--- src/rtl/saturn_bus_fetch.sv ---
// Instruction-fetch controller for the nibble-wide HP48 bus: reloads the bus PC on jumps and streams PC_READ nibbles.
// Optional statistics counters are enabled by defining SATURN_BUS_FETCH_STATS_EN.
module saturn_bus_fetch #(
    parameter int          ADDR_W      = 20,
    parameter logic [3:0]  CMD_NOP     = 4'h0,
    parameter logic [3:0]  CMD_PC_READ = 4'h1,
    parameter logic [3:0]  CMD_LOAD_PC = 4'h4
) (
    input  logic              clk,
    input  logic              reset,
    input  logic              i_en_bus_send,
    input  logic              i_en_bus_recv,
    input  logic [ADDR_W-1:0] i_pc,
    input  logic              i_stalled,
    output logic              o_bus_strobe,
    output logic [3:0]        o_bus_cmd,
    output logic [3:0]        o_bus_nibble_out,
    input  logic [3:0]        i_bus_nibble_in,
    output logic [3:0]        o_nibble,
    output logic              o_nibble_valid,
    output logic              o_fetch_stall
`ifdef SATURN_BUS_FETCH_STATS_EN
    ,
    output logic [31:0]       o_read_count,
    output logic [31:0]       o_reload_count
`endif
);

    localparam logic [2:0] LAST_IDX = 3'(ADDR_W / 4 - 1);

    typedef enum logic {S_LOAD, S_READ} state_t;

    state_t            state, state_d;
    logic [2:0]        load_idx, load_idx_d;
    logic [ADDR_W-1:0] load_addr, load_addr_d;
    logic [ADDR_W-1:0] r_addr, r_addr_d;
    logic [ADDR_W-1:0] addr_eff;
    logic              need_latch, need_latch_d;
    logic              rd_pending, rd_pending_d;
    logic              strobe_d, valid_d, stall_d;
    logic [3:0]        cmd_d, nib_out_d, nibble_d;

    always_comb begin
        state_d      = state;
        load_idx_d   = load_idx;
        load_addr_d  = load_addr;
        r_addr_d     = r_addr;
        need_latch_d = need_latch;
        rd_pending_d = rd_pending;
        strobe_d     = 1'b0;
        cmd_d        = CMD_NOP;
        nib_out_d    = 4'h0;
        nibble_d     = o_nibble;
        valid_d      = 1'b0;
        stall_d      = o_fetch_stall;
        addr_eff     = need_latch ? i_pc : load_addr;

        if (i_en_bus_send) begin
            case (state)
                S_LOAD: begin
                    // A fresh reload captures the core PC on its first slot; address goes out LSB nibble first
                    load_addr_d  = addr_eff;
                    need_latch_d = 1'b0;
                    strobe_d     = 1'b1;
                    cmd_d        = CMD_LOAD_PC;
                    nib_out_d    = addr_eff[4*load_idx +: 4];
                    if (load_idx == LAST_IDX) begin
                        r_addr_d   = addr_eff;
                        load_idx_d = 3'd0;
                        state_d    = S_READ;
                    end else begin
                        load_idx_d = load_idx + 3'd1;
                    end
                end
                S_READ: begin
                    if (i_pc != r_addr) begin
                        state_d      = S_LOAD;
                        need_latch_d = 1'b1;
                        load_idx_d   = 3'd0;
                        stall_d      = 1'b1;
                    end else if (!i_stalled) begin
                        strobe_d     = 1'b1;
                        cmd_d        = CMD_PC_READ;
                        rd_pending_d = 1'b1;
                    end
                end
                default: state_d = S_LOAD;
            endcase
        end else if (i_en_bus_recv && rd_pending) begin
            // The bus PC auto-increments on every read, so the local pointer follows it
            nibble_d     = i_bus_nibble_in;
            valid_d      = 1'b1;
            r_addr_d     = r_addr + 1'b1;
            stall_d      = 1'b0;
            rd_pending_d = 1'b0;
        end
    end

    always_ff @(posedge clk) begin
        if (!reset) begin
            state            <= S_LOAD;
            load_idx         <= 3'd0;
            load_addr        <= '0;
            r_addr           <= '0;
            need_latch       <= 1'b1;
            rd_pending       <= 1'b0;
            o_bus_strobe     <= 1'b0;
            o_bus_cmd        <= CMD_NOP;
            o_bus_nibble_out <= 4'h0;
            o_nibble         <= 4'h0;
            o_nibble_valid   <= 1'b0;
            o_fetch_stall    <= 1'b1;
        end else begin
            state            <= state_d;
            load_idx         <= load_idx_d;
            load_addr        <= load_addr_d;
            r_addr           <= r_addr_d;
            need_latch       <= need_latch_d;
            rd_pending       <= rd_pending_d;
            o_bus_strobe     <= strobe_d;
            o_bus_cmd        <= cmd_d;
            o_bus_nibble_out <= nib_out_d;
            o_nibble         <= nibble_d;
            o_nibble_valid   <= valid_d;
            o_fetch_stall    <= stall_d;
        end
    end

`ifdef SATURN_BUS_FETCH_STATS_EN
    function automatic logic [31:0] sat_inc(input logic [31:0] v);
        return (v == 32'hFFFF_FFFF) ? v : v + 32'd1;
    endfunction

    logic reload_start;
    assign reload_start = i_en_bus_send && (state == S_LOAD) && need_latch;

    // Each S_LOAD entry is counted on the slot that latches its target address
    always_ff @(posedge clk) begin
        if (!reset) begin
            o_read_count   <= 32'd0;
            o_reload_count <= 32'd0;
        end else begin
            if (strobe_d && (cmd_d == CMD_PC_READ))
                o_read_count <= sat_inc(o_read_count);
            if (reload_start) begin
                o_reload_count <= sat_inc(o_reload_count);
`ifdef SIM
                $display("BUS_FETCH LOAD_PC %05h", i_pc);
`endif
            end
        end
    end
`endif

endmodule

--- config.mk ---
export PLATFORM = asap7
export DESIGN_NAME = saturn_bus_fetch
export DESIGN_NICKNAME = d
export VERILOG_FILES = /design/src/rtl/saturn_bus_fetch.sv
export SDC_FILE = /design/constraint.sdc
export NUM_CORES = 1
export LEC_CHECK = 0
export ABC_AREA = 1
export BUFFER_PORTS_ARGS = -buffer_cell BUFx4_ASAP7_75t_R
export CORE_ASPECT_RATIO = 0.6
export CORE_MARGIN = 1
export CORE_UTILIZATION = 40
export CORNER = WC
export CTS_CLUSTER_DIAMETER = 5
export CTS_CLUSTER_SIZE = 40
export DETAILED_ROUTE_END_ITERATION = 8
export PLACE_DENSITY = 0.72
export RECOVER_POWER = 25
export SLEW_MARGIN = 30
export SYNTH_ARGS = -nofsm -noshare
export SYNTH_HDL_FRONTEND = slang
export SYNTH_SLANG_ARGS = --single-unit
--- constraint.sdc ---
# times in ps, capacitances in fF
create_clock -name clk -period 410 [get_ports clk]
set_input_delay 82 -clock clk [delete_from_list [all_inputs] [get_ports clk]]
set_output_delay 82 -clock clk [all_outputs]
set_load 1 [all_outputs]
# ---- After elaboration in Yosys (flattened, before gate mapping)
# Cells that the tools add are included.
# W data, S select, Z words.
dict set report totals {
  register_bits 61
  word_cells 65
  in_bits 29
  out_inout_bits 15
}
dict set report classes {
  eq_ne 9
  muxes 27
  addsub 2
  shift 1
  bitwise_logic 3
  n_reduce_logical 11
}
# cell n
set ops {}
lappend ops {{$mux W20} 5}
lappend ops {{$add A20 B1 Y20 const B} 1}
lappend ops {{$ne A20 B20 Y1} 1}
lappend ops {{$shiftx A20 B6 Y4} 1}
lappend ops {{$mux W1} 15}
lappend ops {{$ne A2 B1 Y1 const B} 4}
lappend ops {{$pmux W4 S2} 1}
lappend ops {{$reduce_and A2 Y1} 4}
lappend ops {{$mux W3} 2}
lappend ops {{$ne A2 B2 Y1 const B} 3}
lappend ops {{$pmux W1 S2} 3}
lappend ops {{$pmux W3 S2} 1}
lappend ops {{$reduce_and A3 Y1} 2}
lappend ops {{$reduce_and A4 Y1} 1}
lappend ops {{$add A3 B1 Y3 const B} 1}
lappend ops {{$eq A3 B3 Y1 const B} 1}
lappend ops {{$not A1 Y1} 3}
lappend ops {{$reduce_or A3 Y1} 1}
lappend ops {{$reduce_bool A2 Y1} 1}
lappend ops {{$reduce_or A2 Y1} 1}
lappend ops {{$logic_and A1 B1 Y1} 1}

# ---- Depth between registers and ports, before layout
# Gate-level depths: netlist of the first run.
dict set report depth {
  word_depth 4
  mapped_depth 9
  depth_no_buf 8
}

# ---- Worst setup path after synthesis of the first run
# Ideal clock, no wire load.
dict set report synth_timing {
  path_kind {register to register}
  startpoint {register load_idx[2]}
  endpoint {register r_addr[14]}
  setup_time_ps 28.2
  setup_slack_ps 12.9
  arrival_time_ps 368.9
  n_path_buf 2
  synth_period_minus_slack_ps 397.1
  path_stages_with_launch 9
  required_ps 381.8
  cell_sequence {DFFHQNx1 > BUFx6f > INVx3 > AND3x2 > AOI21x1 > INVx3 > BUFx6f > OA21x2 > OA21x2}
}
dict set report synth_via {
  elab_chain_len 3
}
# item line
set synth_lines {}
lappend synth_lines {{start, declared} 34} ;# logic [2:0] load_idx, load_idx_d;
lappend synth_lines {{start signal, assigned} 115} ;# load_idx <= load_idx_d;
lappend synth_lines {{$eq A3 B3 Y1} 67} ;# if (load_idx == LAST_IDX) begin
lappend synth_lines {{$ne A2 B1 Y1 (no source line)} -}
lappend synth_lines {{$reduce_and A3 Y1 (no source line)} -}
lappend synth_lines {{end signal, assigned} 117} ;# r_addr <= r_addr_d;
lappend synth_lines {{end, declared} 36} ;# logic [ADDR_W-1:0] r_addr, r_addr_d;
# No other way between the ends.
# A chain may end at the register's enable or synchronous reset.

# ---- Worst setup path after layout of the first run
dict set report layout_timing {
  startpoint {register load_idx[2]}
  endpoint {register r_addr[8]}
}
# The elaborated chain is that of the path after synthesis.

==> summary.md, run 1 <==
| Metric | Value |
|---|---|
| Drt first pass iters | `3` |
| Largest net degree at the start of global routing | `27` |
| Number of buffers created by CTS | `9` |
| Filler Cell Count | `686` |
| Synth Cell Area | `approximately 55 um2` |
| Setup bufs post-CTS | `0` |
| Clk pwr share | `43.5%` |
| Post-synthesis cell type count | `29` |
| Seq pwr share | `about 40%` |
| Worst-Skew Late Latency | `92 ps` |
| First-pass GRT wire length | `1.847 mm` |
| Vias | `about 4100` |
| Peak supply drop | `between 2 and 2.5 mV` |
| Hold_buf cts | `0` |
| Count of final hold-check violations | `0` |
| Seq/Total Area, Yosys | `a little under a third` |
| Pwr/cell area | `around 5500 nW/um2` |
| Slowest cell on crit path | `DFFHQNx1` |
| Max-cap viol count | `0` |
| Setup repair after global routing missed its margin | `false` |
| Sw frac | `24.61%` |
| Commonest non-fill, non-tap cell in the layout | `DFFHQNx1` |
| Ports | `44` |
| Row cnt | `33` |
| Hpwl dp | `roughly 920 um` |
| Total negative slack | `0 ps` |
| Ratio of cells with drive above 1 in the final layout | `32.95%` |
| Crit path max-delay family | `simple AND/OR/NAND/NOR gates` |
| Commonest non-fill, non-tap cells in the layout | `DFFHQNx1 (59), INVx1 (53), NAND2x1 (51)` |
| Arr. time, crit path | `469 ps` |
| Worst EP required | `roughly 480 ps` |
| Clock slew at reported path FFs | `34 ps` |
| Synth Area per Inst | `0.1195 um2` |
| Drt wl/cell | `about 2.0 um` |
| Pint | `approximately 270 uW` |
| Leakage | `approximately 0.79 uW` |
| Root Driver | `BUFx4` |
| Number of routed nets with antenna violations | `0` |
| DR iter-0 viols | `between 90 and 100` |
| DR vias/cell | `roughly 7` |
| Final Cycle Share | `a little over nine tenths` |
| Max-slew violations | `0` |
| Critical path class | `reg2reg` |
| Number of global-route vias before repair | `between 3000 and 4000` |
| CTS tree | `built` |
| Die ar. | `around 190 um2` |
| Net Sw Power | `slightly below 90 uW` |
| Buffers and inverters on the worst path | `2` |
| HP Class | `in2reg` |
| Chip height | `roughly 11 um` |
| Worst clock skew | `approximately 6.7 ps` |
| Synth-to-layout area growth | `15.86%` |
| Finished Layout Cells | `around 580` |
| Synth warn | `1` |
| F_max | `~2.5 GHz` |
| Htree depth | `3` |
| Max stage delay on crit path | `95 ps` |
| GRT overflow | `0` |
| Drt total wl | `1.189 mm` |
| Ant diodes | `0` |
| RD Place Congestion | `about 0.59` |
| Hold WS | `about 32 ps` |
| Yosys reg bits | `approximately 60` |
| Worst reg2reg setup slack | `~9.8 ps` |
| DRC Markers | `0` |
| Comb power frac | `16.2%` |
| Sink Count | `59` |
| Relative slew slack | `around 57%` |
| Post-Place Cells | `about 560` |
| Longest Clk Path Bufs | `2` |
| Worst Setup End Kind | `register` |
| Status | `finished clean` |
| Core Util, Final | `47.37%` |
| Final setup fails | `0` |
| GRT Resource Usage Total | `7.701%` |
| Initial core utilization | `slightly above 40%` |
| DP Worst Slack | `roughly 14 ps` |
| Core footprint | `~130 um2` |
| Worst-margin pin slew | `roughly 140 ps` |
| Cell count after synthesis | `about 460` |
| Worst Slack Setup Final | `9.847 ps` |
| Crit Path Max Fanout | `15` |
| Post-cts sizing count | `0` |
| Chip Width | `17.15 um` |
| I/O Buffers | `between 40 and 50` |
| Final min period | `between 400 and 500 ps` |
| Layout Nets | `540` |
| CP Launch Type | `register` |
| Cells along the critical path | `INVx3 -> AND3x2 -> AOI21x1 -> BUFx6f -> OR3x1 -> AND2x2 -> NOR2x1` |
-- routing by layer --
metal | GRT usage, % | vias up | wire length, um | part of all wire [%]
M7 | 0 | - | 0 | 0
M6 | 0 | 0 | 0 | 0
M5 | 1.443 | 0 | 24 | 2.0
M4 | 2.502 | 35 | 127 | 11
M3 | 13.01 | 241 | 499 | 42
M2 | 20.65 | 2190 | 537 | 45
M1 | - | 1589 | - | -
-- state kept, by name, indices dropped and copies added (netlist names) --
| register | count |
|---|---|
| state | 1 |
| o_fetch_stall | 1 |
| o_bus_nibble_out | 4 |
| r_addr | 20 |
| need_latch | 1 |
| rd_pending | 1 |
| o_bus_strobe | 1 |
| load_addr | 20 |
| o_nibble_valid | 1 |
| o_nibble | 4 |
| o_bus_cmd | 2 |
| load_idx | 3 |
-- worst register-to-register path: stages (launching register included) --
cell and delay, ps:
DFFHQNx1 95, INVx3 26, AND3x2 54, AOI21x1 31, BUFx6f 44, OR3x1 71
AND2x2 41, NOR2x1 17
-- worst paths after layout --
check / cells past startpoint / to / from
hold / removal: 3 / r_addr[19] / reset
setup reg to reg: 7 / r_addr[8] / load_idx[2]
hold reg to reg: 1 / o_fetch_stall / o_fetch_stall
setup / recovery: 7 / r_addr[8] / load_idx[2]
-- layout make-up --
type	instances	area [um2]	share of cell area, %
multi-input cells	304	31.93	50.03
flip-flops and latches	59	17.20	26.96
repair buffers	78	7.363	11.54
inverters	57	2.624	4.112
clock buffers	14	2.508	3.930
well taps	66	1.925	3.016
clock inverters	2	0.1750	0.2742
tie cells	2	0.08748	0.1371
-- Yosys cell counts --
master	instances	share of area, %
OA21x2	16	3.0
NAND3x1	5	1.5
AOI22x1	2	0.53
NOR2x1	49	7.8
DFFHQNx1	59	31
AOI211x1	6	1.9
INVx4	1	0.16
OR2x2	1	0.16
NOR2x2	1	0.26
AOI21x1	29	6.1
BUFx6f	4	1.1
OAI21x1	21	4.4
AND3x2	2	0.37
TIELOx1	1	0.079
BUFx2	32	4.2
XOR2x2	17	4.9
INVx1	53	4.2
AND3x1	5	0.79
NAND2x2	2	0.53
OR3x1	8	1.3
BUFx3	4	0.64
AND2x2	17	2.7
INVx3	3	0.40
OA211x2	17	3.6
AO21x1	41	6.5
AO22x1	10	2.4
NAND2x1	51	8.1
NOR3x1	3	0.87
AO221x1	1	0.26
-- cell families (layout without fill, tap and decap cells) --
logic type	after synthesis	in the layout	synth area share, %
buffers and inverters	97	151	10.69
XOR/XNOR	17	17	4.950
other	1	2	0.07941
AND/OR/NAND/NOR	144	144	24.30
AO/OA/AOI/OAI	143	143	28.75
flip-flops	59	59	31.23
-- stage by stage --
step	total power [uW]	area [um2]
floorplan	190.6	55.13
global placement	203.8	60.92
detailed placement	204.1	60.92
CTS	353.6	63.60
global route	361.1	63.82
finish	352.9	63.82
-- power groups by stage --
stage | clock network (uW) | registers, uW | logic (uW)
floorplan | 0 | 147 | 43.2
global placement | 0 | 147 | 56.3
detailed placement | 0 | 148 | 56.5
CTS | 154 | 143 | 56.8
global route | 159 | 143 | 59.3
finish | 153 | 143 | 57.0
Note: power is estimated with default switching activity, not from simulation.
==> run 2, diff against run 1 <==
--- a/config.mk
+++ b/config.mk
@@ -12,9 +12,9 @@
 export CORE_UTILIZATION = 40
 export CORNER = WC
 export CTS_CLUSTER_DIAMETER = 5
-export CTS_CLUSTER_SIZE = 40
+export CTS_CLUSTER_SIZE = 10
 export DETAILED_ROUTE_END_ITERATION = 8
-export PLACE_DENSITY = 0.72
+export PLACE_DENSITY = 0.7
 export RECOVER_POWER = 25
 export SLEW_MARGIN = 30
 export SYNTH_ARGS = -nofsm -noshare
==> constraint.sdc (replaced) <==
# times in ps, capacitances in fF
create_clock -name clk -period 480 [get_ports clk]
set_input_delay 96 -clock clk [delete_from_list [all_inputs] [get_ports clk]]
set_output_delay 96 -clock clk [all_outputs]
set_load 1 [all_outputs]
==> run 2 against run 1 <==
Clock power down 37%; largest power group is now sequential cells; sequential share of layout area up 1.3 points; register-to-register slack better by 40 ps; critical path type unchanged.
==> summary.md, run 2 (synthesized netlist as in run 1, its figures left out) <==
| Metric | Value |
|---|---|
| Core Util, Final | `45.27% (was 47.37%)` |
| Count of final hold-check violations | `0 (unchanged)` |
| Setup repair after global routing missed its margin | `false (unchanged)` |
| Drt first pass iters | `4 (was 3)` |
| DR iter-0 viols | `59 (was 95)` |
| Worst EP required | `550 ps (was 478 ps)` |
| DRC Markers | `0 (unchanged)` |
| Htree depth | `3 (unchanged)` |
| Clock slew at reported path FFs | `31 ps (was 34 ps)` |
| Chip Width | `17.15 um (unchanged)` |
| Worst-margin pin slew | `138.7 ps (was 136.4 ps)` |
| Arr. time, crit path | `500 ps (was 469 ps)` |
| Ports | `44 (unchanged)` |
| Hold WS | `51.57 ps (was 31.57 ps)` |
| Largest net degree at the start of global routing | `24 (was 27)` |
| CTS tree | `built (unchanged)` |
| RD Place Congestion | `0.5856 (was 0.5890)` |
| Final setup fails | `0 (unchanged)` |
| GRT Resource Usage Total | `7.833% (was 7.701%)` |
| Chip height | `11.09 um (unchanged)` |
| First-pass GRT wire length | `1.847 mm (unchanged)` |
| Commonest non-fill, non-tap cells in the layout | `DFFHQNx1 (59), INVx1 (54), NAND2x1 (51) (was DFFHQNx1 (59), INVx1 (53), NAND2x1 (51))` |
| Leakage | `0.7161 uW (was 0.7869 uW)` |
| Setup bufs post-CTS | `0 (unchanged)` |
| Number of routed nets with antenna violations | `0 (unchanged)` |
| Drt wl/cell | `2.179 um (was 2.043 um)` |
| Row cnt | `33 (unchanged)` |
| I/O Buffers | `41 (unchanged)` |
| CP Launch Type | `register (unchanged)` |
| Peak supply drop | `1.721 mV (was 2.305 mV)` |
| Total negative slack | `0 ps (unchanged)` |
| Worst Slack Setup Final | `50.01 ps (was 9.847 ps)` |
| Synth-to-layout area growth | `10.72% (was 15.86%)` |
| Worst clock skew | `6.283 ps (was 6.670 ps)` |
| Die ar. | `190.2 um2 (unchanged)` |
| DP Worst Slack | `53.64 ps (was 14.01 ps)` |
| Hpwl dp | `943.8 um (was 922.1 um)` |
| Top Registers | `load_addr: 20 flops, r_addr: 20 flops (unchanged)` |
| Crit Path Max Fanout | `6 (was 15)` |
| Critical path class | `reg2reg (unchanged)` |
| Worst-Skew Late Latency | `91 ps (was 92 ps)` |
| Status | `finished clean (unchanged)` |
| F_max | `2.326 GHz (was 2.499 GHz)` |
| DR vias/cell | `7.147 (was 6.967)` |
| Post-cts sizing count | `0 (unchanged)` |
| Hold_buf cts | `0 (unchanged)` |
| Drt total wl | `1.218 mm (was 1.189 mm)` |
| Longest Clk Path Bufs | `2 (unchanged)` |
| Root Driver | `BUFx4 (unchanged)` |
| Vias | `3995 (was 4055)` |
| Ratio of cells with drive above 1 in the final layout | `29.61% (was 32.95%)` |
| Max-cap viol count | `0 (unchanged)` |
| GRT overflow | `0 (unchanged)` |
| Ant diodes | `0 (unchanged)` |
| Core footprint | `134.7 um2 (unchanged)` |
| Layout Nets | `519 (was 540)` |
| Final Cycle Share | `89.58% (was 97.60%)` |
| Final min period | `430.0 ps (was 400.2 ps)` |
| Number of global-route vias before repair | `3539 (was 3673)` |
| HP Class | `in2reg (unchanged)` |
| Initial core utilization | `40.89% (unchanged)` |
| Relative slew slack | `56.67% (was 57.37%)` |
| Worst Setup End Kind | `register (unchanged)` |
| Number of buffers created by CTS | `9 (unchanged)` |
| Max-slew violations | `0 (unchanged)` |
| Commonest non-fill, non-tap cell in the layout | `DFFHQNx1 (unchanged)` |
| Pwr/cell area | `4359 nW/um2 (was 5531 nW/um2)` |
| Sink Count | `59 (unchanged)` |
==> run 2: layer usage <==
layer  routed length [um]  part of all wire [%]  track usage, %  up-vias
M6                      8                  0.66          0.4236        0
M7                      0                     0               0        -
M4                    129                    11           3.071       45
M2                    550                    45           20.44     2164
M3                    502                    41           12.96      237
M1                      -                     -               -     1545
M5                     28                   2.3           1.683        4
==> run 2: per-stage QoR <==
step,total power (uW),instance area [um2],cells
after global placement,173.1,59.22,545
after detailed placement,173.6,59.22,545
final,265.8,60.99,559
after CTS,266.1,61.03,559
after floorplan,162.9,55.13,462
after global routing,272.2,60.99,559
==> run 2: worst paths after layout <==
check                startpoint            end  slack (ps)  cells past startpoint
setup / recovery      r_addr[0]     r_addr[19]          50                      7
hold reg to reg   o_fetch_stall  o_fetch_stall          78                      1
hold / removal            reset    load_idx[2]          52                      3
setup reg to reg      r_addr[0]     r_addr[19]          50                      7
==> run 2: layout make-up <==
type | count | area, um2
Fill cell | 685 | 73.73
Multi-Input combinational cell | 304 | 31.93
Sequential cell | 59 | 17.20
Timing Repair Buffer | 57 | 5.438
Inverter | 57 | 2.595
Tap cell | 66 | 1.925
Clock buffer | 14 | 1.808
Tie cell | 2 | 0.08748
==> run 2: report_power, final <==
| group | switching [uW] | internal (uW) |
|---|---|---|
| combinational | 25.7 | 21.3 |
| sequential | 2.83 | 119 |
| clock | 41.1 | 55.0 |
| total | 69.6 | 196 |
==> run 2: critical path: stages, from the launching register on <==
cell and delay, ps:
DFFHQNx1 110, NOR2x2 46, NAND3x1 52, NOR3x1 67, NAND3x1 50, AOI21x1 26
AND2x2 41, NOR2x1 16
